$ cat src/rtl/mips_pkg.sv
// Shared constants for the 2-stage MIPS pipeline: ALU codes, opcode/funct encodings.
package mips_pkg;

  localparam int unsigned DW_DEFAULT  = 32;
  localparam int unsigned RAW_DEFAULT = 5;

  localparam logic [2:0] ALU_ADD = 3'd0;
  localparam logic [2:0] ALU_SUB = 3'd1;
  localparam logic [2:0] ALU_AND = 3'd2;
  localparam logic [2:0] ALU_OR  = 3'd3;
  localparam logic [2:0] ALU_SLL = 3'd4;
  localparam logic [2:0] ALU_SRL = 3'd5;
  localparam logic [2:0] ALU_SLT = 3'd6;
  localparam logic [2:0] ALU_SGT = 3'd7;

  localparam logic [5:0] OP_RTYPE = 6'h00;
  localparam logic [5:0] OP_BEQ   = 6'h04;
  localparam logic [5:0] OP_ADDI  = 6'h08;
  localparam logic [5:0] OP_SLTI  = 6'h0A;
  localparam logic [5:0] OP_ANDI  = 6'h0C;
  localparam logic [5:0] OP_ORI   = 6'h0D;

  localparam logic [5:0] FN_SLL = 6'h00;
  localparam logic [5:0] FN_SRL = 6'h02;
  localparam logic [5:0] FN_ADD = 6'h20;
  localparam logic [5:0] FN_SUB = 6'h22;
  localparam logic [5:0] FN_AND = 6'h24;
  localparam logic [5:0] FN_OR  = 6'h25;
  localparam logic [5:0] FN_SLT = 6'h2A;

  // Which instruction field names the destination register.
  typedef enum logic [1:0] {DestZero, DestRd, DestRt} dest_sel_e;

endpackage

$ cat src/rtl/alu_ctrl_decode.sv
// Combinational opcode/funct decode into ALU control and operand-select flags.
module alu_ctrl_decode
  import mips_pkg::*;
(
  input  logic [5:0] opcode_i,
  input  logic [5:0] funct_i,
  output logic [2:0] alu_signal_o,
  output logic       imm_sel_o,
  output logic       sign_ext_o,
  output logic       reg_write_o,
  output logic       branch_o,
  output dest_sel_e  dest_sel_o,
  output logic       illegal_o
);

  // Decode table; anything not listed is flagged illegal.
  always_comb begin
    alu_signal_o = ALU_ADD;
    imm_sel_o    = 1'b0;
    sign_ext_o   = 1'b0;
    reg_write_o  = 1'b0;
    branch_o     = 1'b0;
    dest_sel_o   = DestZero;
    illegal_o    = 1'b0;
    case (opcode_i)
      OP_RTYPE: begin
        reg_write_o = 1'b1;
        dest_sel_o  = DestRd;
        case (funct_i)
          FN_ADD:  alu_signal_o = ALU_ADD;
          FN_SUB:  alu_signal_o = ALU_SUB;
          FN_AND:  alu_signal_o = ALU_AND;
          FN_OR:   alu_signal_o = ALU_OR;
          FN_SLL:  alu_signal_o = ALU_SLL;
          FN_SRL:  alu_signal_o = ALU_SRL;
          FN_SLT:  alu_signal_o = ALU_SLT;
          default: begin
            illegal_o   = 1'b1;
            reg_write_o = 1'b0;
            dest_sel_o  = DestZero;
          end
        endcase
      end
      OP_ADDI, OP_SLTI, OP_ANDI, OP_ORI: begin
        imm_sel_o   = 1'b1;
        reg_write_o = 1'b1;
        dest_sel_o  = DestRt;
        sign_ext_o  = (opcode_i == OP_ADDI) || (opcode_i == OP_SLTI);
        case (opcode_i)
          OP_SLTI: alu_signal_o = ALU_SLT;
          OP_ANDI: alu_signal_o = ALU_AND;
          OP_ORI:  alu_signal_o = ALU_OR;
          default: alu_signal_o = ALU_ADD;
        endcase
      end
      OP_BEQ: begin
        alu_signal_o = ALU_SUB;
        branch_o     = 1'b1;
      end
      default: illegal_o = 1'b1;
    endcase
  end

endmodule

$ cat src/rtl/id_ex_stage.sv
// Decode/issue stage: decodes, forwards writeback data, and registers ALU operands
// into a single handshaked pipeline slot.
module id_ex_stage
  import mips_pkg::*;
#(
  parameter int unsigned DW  = DW_DEFAULT,
  parameter int unsigned RAW = RAW_DEFAULT
) (
  input  logic           clk,
  input  logic           reset,
  input  logic           in_valid,
  output logic           in_ready,
  input  logic [31:0]    instr,
  input  logic [DW-1:0]  rs_data,
  input  logic [DW-1:0]  rt_data,
  input  logic           flush,
  input  logic           wb_en,
  input  logic [RAW-1:0] wb_addr,
  input  logic [DW-1:0]  wb_data,
  output logic           out_valid,
  input  logic           out_ready,
  output logic [DW-1:0]  alu_a,
  output logic [DW-1:0]  alu_b,
  output logic [2:0]     alu_signal,
  output logic [4:0]     alu_shiftamt,
  output logic [RAW-1:0] dest_addr,
  output logic           reg_write,
  output logic           branch,
  output logic           illegal_op
);

  logic [4:0]  rs_addr, rt_addr, rd_addr, shamt;
  logic [15:0] imm;
  assign rs_addr = instr[25:21];
  assign rt_addr = instr[20:16];
  assign rd_addr = instr[15:11];
  assign shamt   = instr[10:6];
  assign imm     = instr[15:0];

  logic [2:0] dec_signal;
  logic       dec_imm_sel, dec_sign_ext, dec_reg_write, dec_branch, dec_illegal;
  dest_sel_e  dec_dest_sel;

  alu_ctrl_decode u_decode (
    .opcode_i     (instr[31:26]),
    .funct_i      (instr[5:0]),
    .alu_signal_o (dec_signal),
    .imm_sel_o    (dec_imm_sel),
    .sign_ext_o   (dec_sign_ext),
    .reg_write_o  (dec_reg_write),
    .branch_o     (dec_branch),
    .dest_sel_o   (dec_dest_sel),
    .illegal_o    (dec_illegal)
  );

  logic           out_valid_q, out_valid_d;
  logic [DW-1:0]  alu_a_q, alu_a_d, alu_b_q, alu_b_d;
  logic [2:0]     alu_signal_q, alu_signal_d;
  logic [4:0]     alu_shiftamt_q, alu_shiftamt_d;
  logic [RAW-1:0] dest_addr_q, dest_addr_d;
  logic           reg_write_q, reg_write_d;
  logic           branch_q, branch_d;
  logic           illegal_op_q, illegal_op_d;

  logic           accept, is_shift;
  logic [DW-1:0]  rs_fwd, rt_fwd, imm_ext;
  logic [RAW-1:0] dest_sel_addr;

  assign in_ready = !out_valid_q || out_ready;
  assign accept   = in_valid && in_ready;

  // Operand forwarding, immediate extension and destination selection.
  always_comb begin
    rs_fwd  = (wb_en && (wb_addr != '0) && (wb_addr == RAW'(rs_addr))) ? wb_data : rs_data;
    rt_fwd  = (wb_en && (wb_addr != '0) && (wb_addr == RAW'(rt_addr))) ? wb_data : rt_data;
    imm_ext = {{(DW-16){dec_sign_ext & imm[15]}}, imm};
    is_shift = (dec_signal == ALU_SLL) || (dec_signal == ALU_SRL);
    unique case (dec_dest_sel)
      DestRd:  dest_sel_addr = RAW'(rd_addr);
      DestRt:  dest_sel_addr = RAW'(rt_addr);
      default: dest_sel_addr = '0;
    endcase
  end

  // Slot next state: flush beats accept and hold; illegal accepts load a bubble.
  always_comb begin
    alu_a_d        = alu_a_q;
    alu_b_d        = alu_b_q;
    alu_signal_d   = alu_signal_q;
    alu_shiftamt_d = alu_shiftamt_q;
    dest_addr_d    = dest_addr_q;
    reg_write_d    = reg_write_q;
    branch_d       = branch_q;
    out_valid_d    = out_valid_q;
    if (accept) begin
      // Shifts operate on rt; b is unused by the shifter and held at zero.
      alu_a_d        = is_shift ? rt_fwd : rs_fwd;
      alu_b_d        = is_shift ? '0 : (dec_imm_sel ? imm_ext : rt_fwd);
      alu_signal_d   = dec_signal;
      alu_shiftamt_d = is_shift ? shamt : 5'd0;
      dest_addr_d    = dest_sel_addr;
      reg_write_d    = dec_reg_write && (dest_sel_addr != '0);
      branch_d       = dec_branch;
    end
    if (flush)          out_valid_d = 1'b0;
    else if (accept)    out_valid_d = !dec_illegal;
    else if (out_ready) out_valid_d = 1'b0;
    illegal_op_d = accept && dec_illegal && !flush;
  end

  // Slot register, asynchronously cleared.
  always_ff @(posedge clk or posedge reset) begin
    if (reset) begin
      out_valid_q    <= 1'b0;
      alu_a_q        <= '0;
      alu_b_q        <= '0;
      alu_signal_q   <= ALU_ADD;
      alu_shiftamt_q <= '0;
      dest_addr_q    <= '0;
      reg_write_q    <= 1'b0;
      branch_q       <= 1'b0;
      illegal_op_q   <= 1'b0;
    end else begin
      out_valid_q    <= out_valid_d;
      alu_a_q        <= alu_a_d;
      alu_b_q        <= alu_b_d;
      alu_signal_q   <= alu_signal_d;
      alu_shiftamt_q <= alu_shiftamt_d;
      dest_addr_q    <= dest_addr_d;
      reg_write_q    <= reg_write_d;
      branch_q       <= branch_d;
      illegal_op_q   <= illegal_op_d;
    end
  end

  assign out_valid    = out_valid_q;
  assign alu_a        = alu_a_q;
  assign alu_b        = alu_b_q;
  assign alu_signal   = alu_signal_q;
  assign alu_shiftamt = alu_shiftamt_q;
  assign dest_addr    = dest_addr_q;
  assign reg_write    = reg_write_q;
  assign branch       = branch_q;
  assign illegal_op   = illegal_op_q;

endmodule
$ cat config.mk
export PLATFORM = ihp-sg13g2
export DESIGN_NAME = id_ex_stage
export DESIGN_NICKNAME = d
export VERILOG_FILES = /design/src/rtl/mips_pkg.sv /design/src/rtl/alu_ctrl_decode.sv /design/src/rtl/id_ex_stage.sv
export SDC_FILE = /design/constraint.sdc
export NUM_CORES = 1
export LEC_CHECK = 0
export ABC_AREA = 0
export BUFFER_PORTS_ARGS = -buffer_cell sg13g2_buf_2
export CAP_MARGIN = 0
export CORE_ASPECT_RATIO = 1.5
export CORE_MARGIN = 20
export CORE_UTILIZATION = 30
export CTS_CLUSTER_SIZE = 6
export DETAILED_ROUTE_END_ITERATION = 8
export GPL_ROUTABILITY_DRIVEN = 0
export HOLD_SLACK_MARGIN = 0.1
export PLACE_DENSITY = 0.57
export SYNTH_ARGS = -nofsm -noshare
export SYNTH_HDL_FRONTEND = slang
export SYNTH_SLANG_ARGS = --single-unit
$ cat constraint.sdc
create_clock -name clk -period 6.2 [get_ports clk]
set_input_delay 1.24 -clock clk [delete_from_list [all_inputs] [get_ports clk]]
set_output_delay 1.24 -clock clk [all_outputs]
set_load 0.01 [all_outputs]
==> summary.md, run 1 <==
| Metric | Value |
|---|---|
| Status | finished, violations left |
| Failing checks | max-fanout violations |
| Most Crowded Layer GR | Metal2 |
| DR WL Metal4 | 958 µm |
| GR Util Metal2 | 0.217 |
| WL Metal2 | 16700 µm |
| Core area | 0.0324 mm² |
| Slew @ Worst Pin | 0.530 ns |
| Initial core utilization | 0.305 |
| Synth Flop Type | dfrbpq_1 |
| Net Count, Synth | 779 |
| Global-route track usage on Metal4 | 0.00199 |
| Clock Tree Buf Depth | 2 |
| Setup-failing EPs final | 0 |
| Std-Cell Rows | 58 |
| Initial DRC count | 347 |
| Fin crit share | 0.459 |
| Total Wirelength | 31100 µm |
| Initial antenna violation count | 0 |
| First-pass GRT wire length | 45300 µm |
| Pwr dens | 123 mW/mm² |
| Pin count of the biggest net entering global routing | 17 |
| Clk pin slew, worst setup/hold paths | 0.03 ns |
| Well Taps | 0 |
| Average routed wire per standard cell | 34.0 µm |
| Clk_skew | 0.00198 ns |
| Antenna diodes | 0 |
| Die Y-Extent | 262 µm |
| CTS Buf Count | 17 |
| Post-DP HPWL | 25800 µm |
| Max capacitance violation total | 0 |
| Worst-path cell chain | buf_2, or2_1, a221oi_1, buf_1, buf_1, buf_1, buf_1, buf_1, buf_1, and4_1, nor3_1, nor3_1 |
| Worst vdd ir | 0.00267 V |
| Vias in the first global route | 5968 |
| CTS tree | built |
| I/O pins | 221 |
| Syn Area/Cell | 15.5 µm² |
| Chip width | 188 µm |
| Slew HR | 0.789 |
| Metal3 wire length | 13400 µm |
| CTS resizes | 0 |
| Via count | 5679 |
| DRC violations left | 0 |
| Final #Nets | 1041 |
| Setup TNS | 0 ns |
| Die ar. | 0.0494 mm² |
| Area grow syn2layout | 27.8% |
| Global-route Metal3 utilization | 0.125 |
| CP max FO | 8 |
| Root buffer cell | buf_8 |
| Post-CTS setup repair buffer count | 0 |
| Mapped Area | 0.00990 mm² |
| Critical path type | input pin to flip-flop |
| Layout cell share with drive strength beyond 1 | 0.263 |
| Crit path max-delay cell type | a221oi_1 |
| CP delay by family, top | buffers and inverters |
| H-tree levels | 4 |
| Final Worst Setup Slack | 3.35 ns |
| WP buf/inv | 7 |
| Static Leak | 1300 nW |
| Vias/cell | 6.21 |
| Synthesis Warnings | 1 |
| Clock Sinks | 81 |
| Worst min path class | flip-flop to flip-flop |
| FF+latch count, synth | 81 |
| CP Capture Type | flip-flop |
| Gr ovfl total | 0 |
| Drt first pass iters | 4 |
| Required time of the critical path | 6.36 ns |
| WHS | 0.283 ns |
| Final hold vios | 0 |
| Max-fanout violation count | 1 |
| CP peak stage delay | 0.21 ns |
| Post-place setup slack | 3.08 ns |
| Post-CTS Hold Buffers | 0 |
| Fmax | 351 MHz |
| Final min period | 2.85 ns |
| Pins Over Slew Limit | 0 |
| I/O Buffers | 220 |
| Crit path top cell by count | buf_1 |
| Worst Path Arrival | 3.01 ns |
| CP startpoint kind | input pin |
| Clock Latency Late Sink | 0.30 ns |
| Gate Count Post-Synth | 640 |
| Routed Antenna Nets | 0 |
| Total track usage | 0.0834 |
| RSZ-0062 raised after global routing | false |
| Sequential area share after synthesis | 0.401 |
| Post-synth cell types | 29 |
## report_power, final
| part | internal [mW] | switching, mW |
|---|---|---|
| sequential | 0.747 | 0.0170 |
| combinational | 0.0918 | 0.113 |
| clock | 0.393 | 0.193 |
## registers in the layout, summed over array words and instances, names as in the netlist
signal,flops
illegal_op,1
branch,1
alu_b,32
out_valid,1
alu_signal,3
alu_shiftamt,5
reg_write,1
dest_addr,5
alu_a,32
## cells in the final DEF (no fill, tap or decap), drive strengths merged
cell,n
a21o,27
a21oi,15
a221oi,66
a22oi,10
and2,11
and3,7
and4,27
buf,323
dfrbpq,81
inv,107
mux2,49
nand2,19
nand2b,7
nand3,9
nand4,4
nor2,64
nor2b,1
nor3,34
nor4,16
o21ai,26
or2,2
xnor2,3
xor2,7
## cell type report
cell class | count | area [µm²]
flip-flops and latches | 81 | 3970
clock inverters | 15 | 81.6
clock buffers | 17 | 749
inverters | 92 | 501
fillers | 2125 | 19800
repair buffers | 306 | 2620
multi-input cells | 404 | 4730
## cell families after synthesis
kind of cell,count (synthesis),synth area share
simple gates,201,0.193
compound gates,144,0.180
buf+inv,155,0.121
xor+xnor,10,0.0147
mux,49,0.0898
flops,81,0.401
## metrics by stage
| step | instances | total power, mW | area [µm²] | utilization |
|---|---|---|---|---|
| 2_1_floorplan | 640 | 0.872 | 9900 | - |
| 6_report | 915 | 1.56 | 12600 | 0.390 |
| 3_5_place_dp | 883 | 0.976 | 11800 | 0.365 |
| 3_3_place_gp | 883 | 0.975 | 11800 | 0.365 |
| 5_1_grt | 915 | 1.61 | 12600 | 0.390 |
| 4_1_cts | 915 | 1.57 | 12600 | 0.390 |
## cells in the mapped netlist, types with 14 or more instances
cell type,number,share of area
inv_1,92,0.051
dfrbpq_1,81,0.40
a221oi_1,66,0.097
nor2_1,63,0.046
mux2_1,49,0.090
nor3_1,34,0.031
a21o_1,27,0.035
and4_1,27,0.040
o21ai_1,26,0.024
buf_2,24,0.022
buf_1,19,0.014
nand2_1,18,0.013
a21oi_1,15,0.014
buf_4,14,0.021
nor4_1,14,0.015
## per-layer routing
| metal | up-vias | part of all wire |
|---|---|---|
| Metal2 | 2671 | 0.54 |
| Metal5 | - | 0 |
| Metal3 | 129 | 0.43 |
| Metal4 | 0 | 0.031 |
| Metal1 | 2879 | - |
## worst register-to-register path: cells and delay by family (launching register included)
kind | cells | stage delay (ns)
AOI/OAI and AO/OA | 2 | 0.17
buffers and inverters | 3 | 0.63
DFF | 1 | 0.18
and+or+nand+nor | 3 | 0.58
## worst paths after layout
check | cells after the start | slack [ns] | end | from
worst min-delay path | 2 | 0.28 | alu_b[9] | alu_b[9]
worst max-delay path | 12 | 3.35 | alu_b[23] | wb_addr[2]
min in group asynchronous | 2 | 1.32 | alu_a[2] | reset
worst max register to register | 8 | 4.51 | alu_b[10] | out_valid
max in group asynchronous | 5 | 4.19 | alu_b[24] | reset
worst min register to register | 2 | 0.28 | alu_b[9] | alu_b[9]
Note: power is estimated with default switching activity, not from simulation.
==> inputs of run 2 (changes only) <==
Settings changed: PLACE_DENSITY 0.57 to 0.59.
Clock period 6.2 ns to 2.35 ns, I/O delays scaled along.
==> run 2 against run 1 <==
Effect of this change:
- the flow still finishes with violations (max-fanout violations)
- final cell count is 1.2% higher
- die area unchanged
- clock power grew to 2.6 times the previous value
- utilization is 0.33 points higher
- sequential power grew to 2.6 times the previous value
- cell area grew 0.85%
- register-to-register slack lost 3.6 ns
- routed wire length shrank 0.64%
- non-clock buffer count is 11 higher
- highest routed layer unchanged
==> summary.md, run 2 (synthesis results as in run 1) <==
| Metric | Value |
|---|---|
| Initial core utilization | 0.305 (unchanged) |
| Post-CTS Hold Buffers | 0 (unchanged) |
| Crit path max-delay cell type | nor4_2 (was a221oi_1) |
| CP startpoint kind | input pin (unchanged) |
| Std-Cell Rows | 58 (unchanged) |
| Fin area | 0.0128 mm² (was 0.0126 mm²) |
| Post-DP HPWL | 25800 µm (about the same) |
| Internal power | 3.25 mW (was 1.23 mW) |
| CP delay by family, top | buffers and inverters (unchanged) |
| CP Capture Type | flip-flop (unchanged) |
| Multi-input logic area | 0.00473 mm² (unchanged) |
| Layout cell share with drive strength beyond 1 | 0.270 (was 0.263) |
| Worst-path cell chain | buf_2, xor2_1, nor4_2, buf_1, buf_1, buf_2, buf_1, and4_1, nor3_1, nor3_1 (was buf_2, or2_1, a221oi_1, buf_1, buf_1, buf_1, buf_1, buf_1, buf_1, and4_1, nor3_1, nor3_1) |
| Well Taps | 0 (unchanged) |
| Core area | 0.0324 mm² (unchanged) |
| CP peak stage delay | 0.22 ns (was 0.21 ns) |
| Static Leak | 1290 nW (was 1300 nW) |
| Switching Share | 0.206 (was 0.208) |
| Area grow syn2layout | 28.9% (was 27.8%) |
| H-tree levels | 4 (unchanged) |
| CP max FO | 8 (unchanged) |
| DRC violations left | 0 (unchanged) |
| Pwr dens | 321 mW/mm² (was 123 mW/mm²) |
| Clock Latency Late Sink | 0.30 ns (about the same) |
| Max-fanout violation count | 1 (unchanged) |
| I/O pins | 221 (unchanged) |
| RSZ-0062 raised after global routing | false (unchanged) |
| Average routed wire per standard cell | 33.4 µm (was 34.0 µm) |
| Worst Path Arrival | 1.85 ns (was 3.01 ns) |
| Total track usage | 0.0827 (was 0.0834) |
| Post-CTS setup repair buffer count | 0 (unchanged) |
| CTS tree | built (unchanged) |
| Drt first pass iters | 4 (unchanged) |
| I/O Buffers | 220 (unchanged) |
| Gr ovfl total | 0 (unchanged) |
| Filler instances | 2131 (was 2125) |
| CTS Buf Count | 17 (unchanged) |
| Antenna diodes | 0 (unchanged) |
| First-pass GRT wire length | 44800 µm (was 45300 µm) |
| WHS | 0.284 ns (was 0.283 ns) |
| Initial DRC count | 400 (was 347) |
| Commonest non-fill, non-tap cell in the layout | buf_2 (unchanged) |
| Max capacitance violation total | 0 (unchanged) |
| Final #Nets | 1052 (was 1041) |
| FF+latch area | 0.00397 mm² (unchanged) |
| Pwr Total | 4.10 mW (was 1.56 mW) |
| Required time of the critical path | 2.51 ns (was 6.36 ns) |
| Setup TNS | 0 ns (unchanged) |
| Worst min path class | flip-flop to flip-flop (unchanged) |
| Clock network fraction of total power | 0.376 (was 0.378) |
| Via count | 5703 (was 5679) |
| Final Core Density | 0.393 (was 0.390) |
| Fmax | 592 MHz |
| Placed Area | 0.0119 mm² (was 0.0118 mm²) |
| Slew HR | 0.849 (was 0.789) |
| Status | finished, violations left (unchanged) |
| Pins Over Slew Limit | 0 (unchanged) |
| Die Y-Extent | 262 µm (unchanged) |
| Vias/cell | 6.16 (was 6.21) |
| Clock Sinks | 81 (unchanged) |
| Final min period | 1.69 ns |
| CTS resizes | 0 (unchanged) |
| Sequential share of power | 0.491 (about the same) |
| Comb pwr share | 0.133 (was 0.132) |
| Vias in the first global route | 5893 (was 5968) |
| Critical path type | input pin to flip-flop (unchanged) |
| Setup-failing EPs final | 0 (unchanged) |
| Worst vdd ir | 0.00425 V (was 0.00267 V) |
| Routed Antenna Nets | 0 (unchanged) |
| Root buffer cell | buf_8 (unchanged) |
| WP buf/inv | 5 (was 7) |
| Fin crit share | 0.719 |
| Final hold vios | 0 (unchanged) |
| Crit path top cell by count | buf_1 (unchanged) |
| Die ar. | 0.0494 mm² (unchanged) |
| Pin count of the biggest net entering global routing | 17 (unchanged) |
| Total Wirelength | 30900 µm (was 31100 µm) |
| Most frequent cells in the layout | 227 x buf_2, 107 x inv_1, 88 x buf_1 (was 220 x buf_2, 107 x inv_1, 86 x buf_1) |
| Failing checks | max-fanout violations (unchanged) |
| Clk pin slew, worst setup/hold paths | 0.03 ns (about the same) |
| Chip width | 188 µm (unchanged) |
| Clock Tree Buf Depth | 2 (unchanged) |
| Clk_skew | 0.00718 ns (was 0.00198 ns) |
| Sw power | 843 µW (was 323 µW) |
| Slew @ Worst Pin | 0.378 ns (was 0.530 ns) |
| Initial antenna violation count | 0 (unchanged) |
## run 2: changes by cell type in the layout (fill, tap and decap cells not counted), sizes merged
cell and delta:
buf +11
## run 2: metrics by stage
stage	setup WS (ns)	std cells
3_3_place_gp	0.423	894
4_1_cts	0.706	926
6_report	0.660	926
5_1_grt	0.563	926
3_5_place_dp	0.373	894
2_1_floorplan	0.268	640
## run 2: cell type report
class / instances / share of cell area
flip-flops and latches: 81 / 0.311
multi-input cells: 404 / 0.371
inverters: 92 / 0.0393
clock buffers: 17 / 0.0588
repair buffers: 317 / 0.214
clock inverters: 15 / 0.00640
## run 2: tightest hold or removal path: stages (launching register included)
cell,delay (ns)
dfrbpq_1,0.17
nand2_1,0.04
o21ai_1,0.04
## run 2: final timing paths
path / from / endpoint / slack (ns) / cells after the start
setup / recovery: instr[19] / alu_b[18] / 0.66 / 10
hold / removal: alu_b[6] / alu_b[6] / 0.28 / 2
setup reg to reg: out_valid / alu_a[22] / 0.94 / 6
hold reg to reg: alu_b[6] / alu_b[6] / 0.28 / 2
max in group asynchronous: reset / alu_shiftamt[4] / 1.33 / 4
min in group asynchronous: reset / alu_b[7] / 0.54 / 2
## run 2: power groups by stage
| stage | combinational (mW) | clock [mW] | sequential [mW] |
|---|---|---|---|
| after CTS | 0.551 | 1.57 | 2.01 |
| after detailed placement | 0.549 | 0 | 2.03 |
| after global placement | 0.545 | 0 | 2.03 |
| final | 0.544 | 1.54 | 2.01 |
| after floorplan | 0.252 | 0 | 2.05 |
| after global routing | 0.601 | 1.64 | 2.02 |
## run 2: per-layer routing
| layer | wire length, µm | track usage | vias to the layer above |
|---|---|---|---|
| Metal5 | 0 | 0 | - |
| Metal4 | 1030 | 0 | 0 |
| Metal3 | 13300 | 0.126 | 133 |
| Metal2 | 16600 | 0.215 | 2665 |
| Metal1 | - | - | 2905 |
